===== config.mk =====
export PLATFORM = ihp-sg13g2
export DESIGN_NAME = alu_arbiter
export DESIGN_NICKNAME = d
export VERILOG_FILES = /design/src/rtl/alu_arbiter.sv
export SDC_FILE = /design/constraint.sdc
export NUM_CORES = 1
export LEC_CHECK = 0
export BUFFER_PORTS_ARGS = -buffer_cell sg13g2_buf_1
export CORE_ASPECT_RATIO = 1.5
export CORE_MARGIN = 35
export CORE_UTILIZATION = 34
export DETAILED_ROUTE_END_ITERATION = 16
export SKIP_CTS_REPAIR_TIMING = 1
export SYNTH_ARGS = -nofsm -noshare
export SYNTH_HDL_FRONTEND = slang
export SYNTH_SLANG_ARGS = --single-unit

===== constraint.sdc =====
create_clock -name clk -period 2.65 [get_ports clk]
set_input_delay 0.265 -clock clk [delete_from_list [all_inputs] [get_ports clk]]
set_output_delay 0.265 -clock clk [all_outputs]
set_load 0.02 [all_outputs]

===== src/rtl/alu_arbiter.sv =====
// Round-robin owner of the shared 32-bit ALU: holds operands for the op latency,
// captures result and flags, and returns them to the owner over valid/ready.
module alu_arbiter #(
    parameter int unsigned MUL_CYCLES = 2,
    parameter logic [3:0]  OP_MUL     = 4'd2
) (
    input  logic        clk,
    input  logic        rst_n,
    input  logic        req_valid_0,
    output logic        req_ready_0,
    input  logic [3:0]  req_op_0,
    input  logic [31:0] req_a_0,
    input  logic [31:0] req_b_0,
    input  logic        req_valid_1,
    output logic        req_ready_1,
    input  logic [3:0]  req_op_1,
    input  logic [31:0] req_a_1,
    input  logic [31:0] req_b_1,
    output logic        resp_valid_0,
    input  logic        resp_ready_0,
    output logic        resp_valid_1,
    input  logic        resp_ready_1,
    output logic [31:0] resp_result,
    output logic        resp_over,
    output logic        resp_under,
    output logic [31:0] alu_a,
    output logic [31:0] alu_b,
    output logic [3:0]  alu_sel,
    input  logic [31:0] alu_out,
    input  logic        alu_over,
    input  logic        alu_under,
    output logic        busy,
    output logic [15:0] ops_done
);
    // state | meaning
    // IDLE  | no operation owned; grant to a valid requester is combinational
    // EXEC  | operands held on the ALU, counting down the op latency
    // RESP  | result captured, waiting for the owner's resp_ready
    typedef enum logic [1:0] {IDLE = 2'd0, EXEC = 2'd1, RESP = 2'd2} state_t;

    state_t      state, state_nxt;
    logic        rr_ptr;
    logic        owner;
    logic [3:0]  cnt;
    logic        grant_0, grant_1;
    logic        accept, retire, accept_id;
    logic [3:0]  acc_op;
    logic [31:0] acc_a, acc_b;
    logic [3:0]  acc_cnt;

    assign grant_0 = req_valid_0 && (!req_valid_1 || !rr_ptr);
    assign grant_1 = req_valid_1 && (!req_valid_0 ||  rr_ptr);

    assign req_ready_0 = (state == IDLE) && grant_0;
    assign req_ready_1 = (state == IDLE) && grant_1;

    // A ready is only ever raised for a valid requester, so ready alone means accept.
    assign accept    = req_ready_0 || req_ready_1;
    assign accept_id = req_ready_1;
    assign acc_op    = accept_id ? req_op_1 : req_op_0;
    assign acc_a     = accept_id ? req_a_1  : req_a_0;
    assign acc_b     = accept_id ? req_b_1  : req_b_0;
    assign acc_cnt   = (acc_op == OP_MUL) ? 4'(MUL_CYCLES - 1) : 4'd0;

    assign retire       = (state == RESP) && (owner ? resp_ready_1 : resp_ready_0);
    assign resp_valid_0 = (state == RESP) && !owner;
    assign resp_valid_1 = (state == RESP) &&  owner;
    assign busy         = (state != IDLE);

    always_comb begin
        state_nxt = state;
        case (state)
            IDLE:    if (accept)       state_nxt = EXEC;
            EXEC:    if (cnt == 4'd0)  state_nxt = RESP;
            RESP:    if (retire)       state_nxt = IDLE;
            default:                   state_nxt = IDLE;
        endcase
    end

    always_ff @(posedge clk or negedge rst_n) begin
        if (!rst_n) begin
            state <= IDLE;
        end else begin
            state <= state_nxt;
        end
    end

    always_ff @(posedge clk or negedge rst_n) begin
        if (!rst_n) begin
            rr_ptr      <= 1'b0;
            owner       <= 1'b0;
            cnt         <= 4'd0;
            alu_a       <= 32'd0;
            alu_b       <= 32'd0;
            alu_sel     <= 4'd0;
            resp_result <= 32'd0;
            resp_over   <= 1'b0;
            resp_under  <= 1'b0;
            ops_done    <= 16'd0;
        end else begin
            if (accept) begin
                alu_sel <= acc_op;
                alu_a   <= acc_a;
                alu_b   <= acc_b;
                owner   <= accept_id;
                cnt     <= acc_cnt;
            end
            if (state == EXEC) begin
                if (cnt != 4'd0) begin
                    cnt <= cnt - 4'd1;
                end else begin
                    resp_result <= alu_out;
                    resp_over   <= alu_over;
                    resp_under  <= alu_under;
                end
            end
            // Pointer moves only on retire so a lone requester can issue back-to-back.
            if (retire) begin
                rr_ptr   <= ~owner;
                ops_done <= ops_done + 16'd1;
            end
        end
    end
endmodule


==> results of run 1 <==
==> routing by layer <==
metal	track usage, %	vias to the layer above	wire length, um
Metal5	0	-	0
Metal4	0.2205	0	397
Metal2	15.58	2036	15840
Metal3	10.14	33	13450
Metal1	-	2331	-
==> cell families (layout without fill, tap and decap cells) <==
group | count (synthesis) | count (layout) | share of synthesized area, %
AND/OR/NAND/NOR | 54 | 54 | 5.032
buffers and inverters | 32 | 413 | 4.104
flip-flops | 126 | 126 | 58.42
multiplexers | 169 | 169 | 29.04
XOR/XNOR | 16 | 16 | 2.198
AO/OA/AOI/OAI | 13 | 13 | 1.202
==> cell type report <==
cell class / count / area [sq um] / share of cell area [%]
Inverter: 8 / 48.99 / 0.3430
Timing Repair Buffer: 354 / 2587 / 18.11
Multi-Input combinational cell: 252 / 3959 / 27.72
Sequential cell: 126 / 6173 / 43.22
Clock buffer: 49 / 1504 / 10.53
Clock inverter: 2 / 10.89 / 0.07622
==> worst register-to-register path: cells and delay by family, from the launching register on <==
kind | cells | stage delay (ns)
buffers and inverters | 3 | 0.52
DFF | 1 | 0.20
and+or+nand+nor | 2 | 0.31
muxes | 2 | 0.33
==> final timing paths <==
path,startpoint,end,slack [ns],cells past startpoint
worst min register to register,ops_done[15],ops_done[15],0.28,1
max in group asynchronous,rst_n,alu_b[29],1.67,4
worst max-delay path,state[0],req_ready_1,1.11,5
worst min-delay path,alu_out[23],resp_result[23],0.09,2
min in group asynchronous,rst_n,resp_result[17],0.44,2
worst max register to register,state[0],alu_b[15],1.19,7
==> state kept, by name, indices dropped and copies added (netlist names) <==
| name | count |
|---|---|
| alu_a | 32 |
| alu_b | 32 |
| resp_result | 32 |
| ops_done | 16 |
| alu_sel | 4 |
| cnt | 4 |
| state | 2 |
| owner | 1 |
| resp_over | 1 |
| resp_under | 1 |
| rr_ptr | 1 |
==> per-stage QoR <==
stage	std cells	cell area, sq um
global route	791	14280
detailed placement	740	12770
finish	791	14280
floorplan	410	10570
CTS	791	14280
global placement	740	12770
==> power by group <==
part	switching, mW	internal [mW]
Clock	0.706	1.79
Combinational	1.37	1.29
Sequential	0.276	3.75
Total	2.35	6.83
==> placed cells by master (no fill, tap or decap), drive strengths merged, types with 2 or more instances in the layout <==
cell,instances
and4,3
and3,2
nand3,7
o21ai,5
nor3,2
buf,403
and2,9
inv,10
mux2,169
dfrbpq,126
nand4,7
nor2b,3
a21oi,6
nor2,5
nand2b,5
xnor2,15
nand2,8
==> results_dict.tcl, run 1 <==
set metrics [dict create \
    status "complete, but fails checks" \
    violations "max-fanout violations" \
    layout-drive-gt1-share_pct 7.206 \
    die-height_um 285.9 \
    final_nets 967 \
    drtPass1Iterations 4 \
    critPathTopFamily "buffers and inverters" \
    gr-total-overflow 0 \
    fillers 1725 \
    routed_wl_um 29680 \
    max-cap-violations 0 \
    final_max_slew_viol_count 0 \
    path_class "reg -> out" \
    cp_max_fo 8 \
    fin_crit_ns 1.544 \
    syn_nets 586 \
    dieArea_sq_um 61160 \
    whs_ns 0.09342 \
    yosysMostFrequentCell "mux2_1" \
    cts_tree "done" \
    worst-path-buf-inv 3 \
    crit_chain "nor2_2 -> nand3_1 -> inv_4 -> buf_1 -> buf_1" \
    slowest_delay_ns 0.20 \
    routed_via_density 5.563 \
    drv_fanout 1 \
    numCtsBuffers 49 \
    wl_per_cell_um 37.52 \
    synth_top_area_share_pct 58.42 \
    fin_crit_sh_pct 58.26 \
    htree_num_levels 5 \
    grt.total_usage_pct 6.346 \
    worstSetupStartpointType "register" \
    worstSetupEndpointType "output port" \
    synthFlopType "dfrbpq_1" \
    cts_buffer_depth 3 \
    drt_iter0_markers 166 \
    io_pins 299 \
    power_mw 9.190 \
    grt_max_degree 17 \
    gp_congestion 0.5981 \
    n_antenna_cell 0 \
    synthTopCellsByCount "mux2_1, dfrbpq_1, xnor2_1" \
    yosys-top-cells-area "dfrbpq_1, mux2_1, xnor2_1, buf_8, and2_1" \
    power_density_nw_per_um2 643.4 \
    cp_data_required_time_ns 2.38 \
    clock-sinks 126 \
    vias 4400 \
    antenna_found_initial 0 \
    dp_slack_ns 1.108 \
    ys_warn_count 1 \
    hold_class "in -> reg" \
    cts-root-buf "buf_8" \
    crit_top_cell "buf_1" \
    yosys.area.top_type "dfrbpq_1" \
    nWellTaps 0 \
    skew_ns 0.004485 \
    final-setup-viol-count 0 \
    synth.distinct_cells 31 \
    worst_pin_slew_ns 0.3226 \
    cpMaxStageDelayCell "dfrbpq_1" \
    rsz0062_at_grt "false" \
    cp_data_arrival_time_ns 1.28 \
    slew_headroom_pct 87.13 \
    p_leak_nw 1115 \
    clkSlewWorstSetupHoldPaths_ns 0.02 \
    syn_inst 410 \
    setup_slack_ns 1.106 \
    area_growth_pct 35.19 \
    seq_area_frac_synth_pct 58.42 \
    ir_worst_vdd_mv 7.372 \
    fp-row-count 56 \
    io_buffer_count 298 \
    clk_latency_ns 0.36 \
    grt_pass1_wl_um 40930 \
    core_area_sq_um 30380 \
    hold_viol_final 0 \
    fin_tns_setup_ns 0 \
    grt_pass1_vias 4812 \
    synth-seq-cells 126 \
    start_util_pct 34.78 \
    ant_nets 0 \
    dp_hpwl_um 25230 \
    fmax_mhz 647.7 \
    syn_area_per_cell_sq_um 25.77 \
    finish.utilization_pct 47.01 \
    synthesis.area_sq_um 10570 \
    fp.dieW_um 213.9 \
    route.detailed.drc 0 \
]
Note: power is estimated with default switching activity, not from simulation.
==> run 2, diff against run 1 <==
==> constraint.sdc (replaced) <==
create_clock -name clk -period 1.6 [get_ports clk]
set_input_delay 0.16 -clock clk [delete_from_list [all_inputs] [get_ports clk]]
set_output_delay 0.16 -clock clk [all_outputs]
set_load 0.02 [all_outputs]
==> run 2 against run 1 <==
  * Sequential power up 66%
  * Highest routed layer unchanged
  * Clock power increased by 66%
  * Largest power group unchanged
  * Routed wire length is 3.6% higher
  * The flow still finishes with violations (max-fanout violations)
  * Hold slack worse by 0.051 ns
  * Register-to-register slack lost 0.88 ns
  * Via count increased by 1.4%
  * Design area up 4.6%
==> results_dict.tcl, run 2 (synthesized netlist as in run 1, its figures left out) <==
set metrics [dict create \
    largest_registers "alu_a x32, alu_b x32, resp_result x32" \
    cp_max_fo 8 \
    dpl.cell_count 738 \
    mostFrequentLayoutCells "buf_1, mux2_1, dfrbpq_1" \
    route.detailed.drc 0 \
    area_growth_pct 41.39 \
    worstSetupStartpointType "register" \
    p_clk_share_pct 26.9 \
    cp_data_arrival_time_ns 1.21 \
    hold_viol_final 0 \
    fin_tns_setup_ns 0 \
    layout-drive-gt1-share_pct 9.478 \
    ir_worst_vdd_mv 17.59 \
    cp_data_required_time_ns 1.44 \
    wl_metal3_um 13440 \
    max-cap-violations 0 \
    wl_per_cell_um 37.36 \
    hold_class "in -> reg" \
    rr_endpoint "alu_a[8]" \
    crit_start "state[0]" \
    power_density_nw_per_um2 1031 \
    power_switching_mw 3.949 \
    final-setup-viol-count 0 \
    die-height_um 285.9 \
    clock-sinks 126 \
    crit_chain "nor2_2 -> nand3_1 -> inv_4 -> buf_2 -> buf_1" \
    start_util_pct 34.78 \
    crit_end "req_ready_1" \
    numCtsBuffers 49 \
    htree_num_levels 5 \
    grt_pass1_wl_um 40980 \
    whs_ns 0.04273 \
    critPathTopFamily "buffers and inverters" \
    skew_ns 0.007826 \
    timing.rr.start "state[0]" \
    worst_pin_slew_ns 0.3207 \
    final_area_sq_um 14940 \
    gr-total-overflow 0 \
    worstSetupEndpointType "output port" \
    fmax_mhz 728.6 \
    cpMaxStageDelayCell "dfrbpq_1" \
    fp.dieW_um 213.9 \
    dp_hpwl_um 25490 \
    rsz0062_at_grt "false" \
    clk_latency_ns 0.36 \
    fp-row-count 56 \
    clkSlewWorstSetupHoldPaths_ns 0.02 \
    drtPass1Iterations 4 \
    drv_fanout 1 \
    fin_crit_ns 1.372 \
    fin_crit_sh_pct 85.78 \
    path_class "reg -> out" \
    cts_tree "done" \
    comb_power_share_pct 29.7 \
    final_max_slew_viol_count 0 \
    p_leak_nw 1092 \
    vias 4462 \
    routed_wl_um 30750 \
    drt_iter0_markers 173 \
    grt.total_usage_pct 6.411 \
    violations "max-fanout violations" \
    dieArea_sq_um 61160 \
    placed_cell_area_sq_um 12870 \
    reg2reg_slack_ns 0.31 \
    gp_congestion 0.5931 \
    status "complete, but fails checks" \
    grt_pass1_vias 4727 \
    layoutNonFillerInstCount 823 \
    reg2reg_depth 7 \
    slew_headroom_pct 87.21 \
    worst-path-buf-inv 3 \
    nWellTaps 0 \
    final_common_cell "buf_1" \
    antenna_found_initial 0 \
    wl_metal4_um 764 \
    grt_max_degree 17 \
    ant_nets 0 \
    core_area_sq_um 30380 \
    io_buffer_count 298 \
    io_pins 299 \
    routed_via_density 5.422 \
    n_antenna_cell 0 \
    cts_buffer_depth 3 \
    power_frac_seq_pct 43.4 \
    crit_cells 5 \
    slowest_delay_ns 0.19 \
    switching_share_pct 25.63 \
    final_nets 999 \
    metal2Wirelength_um 16550 \
    min_from "req_valid_1" \
    cts-root-buf "buf_8" \
    internal_power_mw 11.46 \
    top_layer "Metal4" \
    power_mw 15.41 \
]
-- run 2: cell types whose count changed in the layout (fill, tap and decap cells not counted), sizes merged --
cell,delta
buf,-2
dlygate4sd3,+34
-- run 2: how the worst min path moves through the flow --
stage	slack, ns	cells after the start	to
floorplan	0.26	0	alu_a[0]
global placement	0.27	1	ops_done[15]
detailed placement	0.27	1	ops_done[15]
CTS	-0.05	2	resp_result[15]
global route	0.05	3	alu_b[19]
finish	0.04	3	owner
-- run 2: through the flow --
step	setup slack (ns)	util, %
floorplan	0.5701	-
global placement	0.3304	42.36
detailed placement	0.3007	42.36
CTS	0.1786	47.34
global route	0.09536	49.17
finish	0.2276	49.17
-- run 2: tightest hold or removal path: stages --
cell and delay, ns:
buf_1 0.09, a21oi_1 0.08, nor2_1 0.03
-- run 2: layout make-up --
cell class	count	area [sq um]
multi-input combinational	252	3959
sequential	126	6173
clock buffer	49	1504
inverter	8	48.99
timing repair buffer	386	3242
clock inverter	2	10.89
fill	1677	15440
-- run 2: power by group through the flow --
stage | clock (mW) | combinational [mW] | sequential (mW)
2_1_floorplan | 0 | 2.36 | 7.40
6_report | 4.14 | 4.58 | 6.69
3_3_place_gp | 0 | 4.61 | 6.71
4_1_cts | 4.21 | 4.64 | 6.71
3_5_place_dp | 0 | 4.64 | 6.72
5_1_grt | 4.36 | 4.94 | 6.82
-- run 2: layer usage --
metal / global-route usage [%] / vias up
Metal1: - / 2390
Metal2: 15.91 / 2024
Metal3: 10.01 / 48
Metal4: 0.3414 / 0
Metal5: 0 / -
==> run 3, diff against run 2 <==
==> constraint.sdc (replaced) <==
create_clock -name clk -period 1.1 [get_ports clk]
set_input_delay 0.11 -clock clk [delete_from_list [all_inputs] [get_ports clk]]
set_output_delay 0.11 -clock clk [all_outputs]
set_load 0.02 [all_outputs]
==> run 3 against run 2 <==
  * The flow finishes with violations (negative hold slack, max-fanout violations, negative setup slack)
  * Core utilization is 3.4 points higher
  * Flip-flop and latch count stayed put
  * Clock power is 45% higher
  * Die area stayed put
  * Routed wire length is 1.4% higher
  * Non-clock buffer count is 49 higher
  * Cell count is 6.0% higher
  * Count of clock-buffer cells in the layout stayed put
  * Largest cell class unchanged
  * Largest power group unchanged
  * Highest routed layer unchanged
==> results_dict.tcl, run 3 (synthesized netlist as in run 1, its figures left out) <==
set metrics [dict create \
    htree_num_levels 5 \
    timing.rr.start "state[1]" \
    cts-root-buf "buf_8" \
    crit_end "ops_done[11]" \
    hold_viol_final 1 \
    slew_headroom_pct 91.18 \
    drtPass1Iterations 4 \
    skew_ns 0.01021 \
    crit_start "state[1]" \
    slowest_delay_ns 0.21 \
    worstSetupEndpointType "register" \
    clkSlewWorstSetupHoldPaths_ns 0.02 \
    mostFrequentLayoutCells "buf_1, mux2_1, dfrbpq_1" \
    antenna_found_initial 0 \
    finish.utilization_pct 52.61 \
    dp_hpwl_um 25610 \
    rr_endpoint "ops_done[11]" \
    dieArea_sq_um 61160 \
    vias 4616 \
    clk_latency_ns 0.37 \
    hold_class "in -> reg" \
    status "complete, but fails checks" \
    rsz0062_at_grt "true" \
    fp-row-count 56 \
    cp_max_fo 5 \
    fin_crit_ns 1.151 \
    drv_fanout 1 \
    ir_worst_vdd_mv 13.70 \
    grt.total_usage_pct 6.440 \
    crit_chain "buf_2 -> nor2b_2 -> buf_1 -> and4_2 -> buf_8 -> nand4_1 -> xnor2_1" \
    setup_slack_ns -0.05088 \
    routed_via_density 5.294 \
    reg2reg_depth 7 \
    whs_ns -0.002853 \
    layout-drive-gt1-share_pct 13.53 \
    route.detailed.drc 0 \
    final-setup-viol-count 39 \
    final_max_slew_viol_count 0 \
    fp.dieW_um 213.9 \
    ant_nets 0 \
    numCtsBuffers 49 \
    largest_registers "alu_a x32, alu_b x32, resp_result x32" \
    dp_slack_ns -0.05399 \
    final_common_cell "buf_1" \
    io_buffer_count 298 \
    grt_pass1_vias 4766 \
    area_growth_pct 51.28 \
    gr-total-overflow 0 \
    fin_crit_sh_pct 104.6 \
    core_area_sq_um 30380 \
    violations "negative hold slack, max-fanout violations, negative setup slack" \
    wl_per_cell_um 35.74 \
    fillers 1595 \
    drt_iter0_markers 130 \
    min_from "req_op_0[3]" \
    cts_tree "done" \
    path_class "reg -> reg" \
    reg2reg_slack_ns -0.05 \
    io_pins 299 \
    gp_congestion 0.6018 \
    worstSetupStartpointType "register" \
    final_nets 1048 \
    cts_buffer_depth 3 \
    worst_pin_slew_ns 0.2211 \
    fmax_mhz 868.9 \
    start_util_pct 34.78 \
    grt_pass1_wl_um 41470 \
    nWellTaps 0 \
    cp_data_arrival_time_ns 1.39 \
    power_density_nw_per_um2 1463 \
    p_leak_nw 1058 \
    routed_wl_um 31170 \
    max-cap-violations 0 \
    n_antenna_cell 0 \
    clock-sinks 126 \
    die-height_um 285.9 \
    grt_max_degree 17 \
    cp_data_required_time_ns 1.34 \
    cpMaxStageDelayCell "and4_2" \
]
run 3: cell count changes in the layout (fill, tap and decap cells not counted), moves of 6 or more:
cell / previous run / this run
buf_1: 329 / 341
buf_16: 16 / 22
buf_8: 37 / 59
dlygate4sd3_1: 34 / 43
run 3: layout make-up:
| class | instances | area, sq um | area share (%) |
|---|---|---|---|
| repair buffers | 435 | 4246 | 26.56 |
| flip-flops and latches | 126 | 6174 | 38.63 |
| multi-input cells | 252 | 3988 | 24.95 |
| clock inverters | 2 | 10.89 | 0.06811 |
| inverters | 8 | 59.88 | 0.3746 |
| clock buffers | 49 | 1504 | 9.411 |
run 3: how the worst min path moves through the flow:
stage                     cells past startpoint            to
after floorplan                               0      alu_a[0]
after global placement                        1  ops_done[15]
after detailed placement                      1  ops_done[15]
after CTS                                     2     resp_over
after global routing                          3     alu_a[19]
final                                         3        cnt[0]
run 3: power breakdown:
part           internal, mW  switching, mW
logic                  4.12           3.60
clock network          4.31           1.71
registers              9.04          0.616
run 3: metal layers:
| metal | vias up | routed length (um) | global-route usage [%] |
|---|---|---|---|
| Metal4 | 0 | 517 | 0.1422 |
| Metal3 | 56 | 13420 | 9.962 |
| Metal1 | 2490 | - | - |
| Metal5 | - | 0 | 0 |
| Metal2 | 2070 | 17230 | 16.30 |
run 3: through the flow:
| step | std cells | area [sq um] | TNS [ns] | power, mW |
|---|---|---|---|---|
| after floorplan | 410 | 10570 | 0 | 14.19 |
| after global placement | 767 | 13320 | -0.2951 | 16.95 |
| after detailed placement | 767 | 13320 | -0.6005 | 17.02 |
| after CTS | 818 | 14830 | -1.866 | 23.10 |
| after global routing | 872 | 15980 | -4.062 | 24.47 |
| final | 872 | 15980 | -0.7136 | 23.39 |
run 3: worst max-delay path, delay by kind of cell (launching register included):
family	cells	cell delay, ns
and+or+nand+nor	3	0.46
buffers and inverters	3	0.25
DFF	1	0.19
xor gates and xnor gates	1	0.12
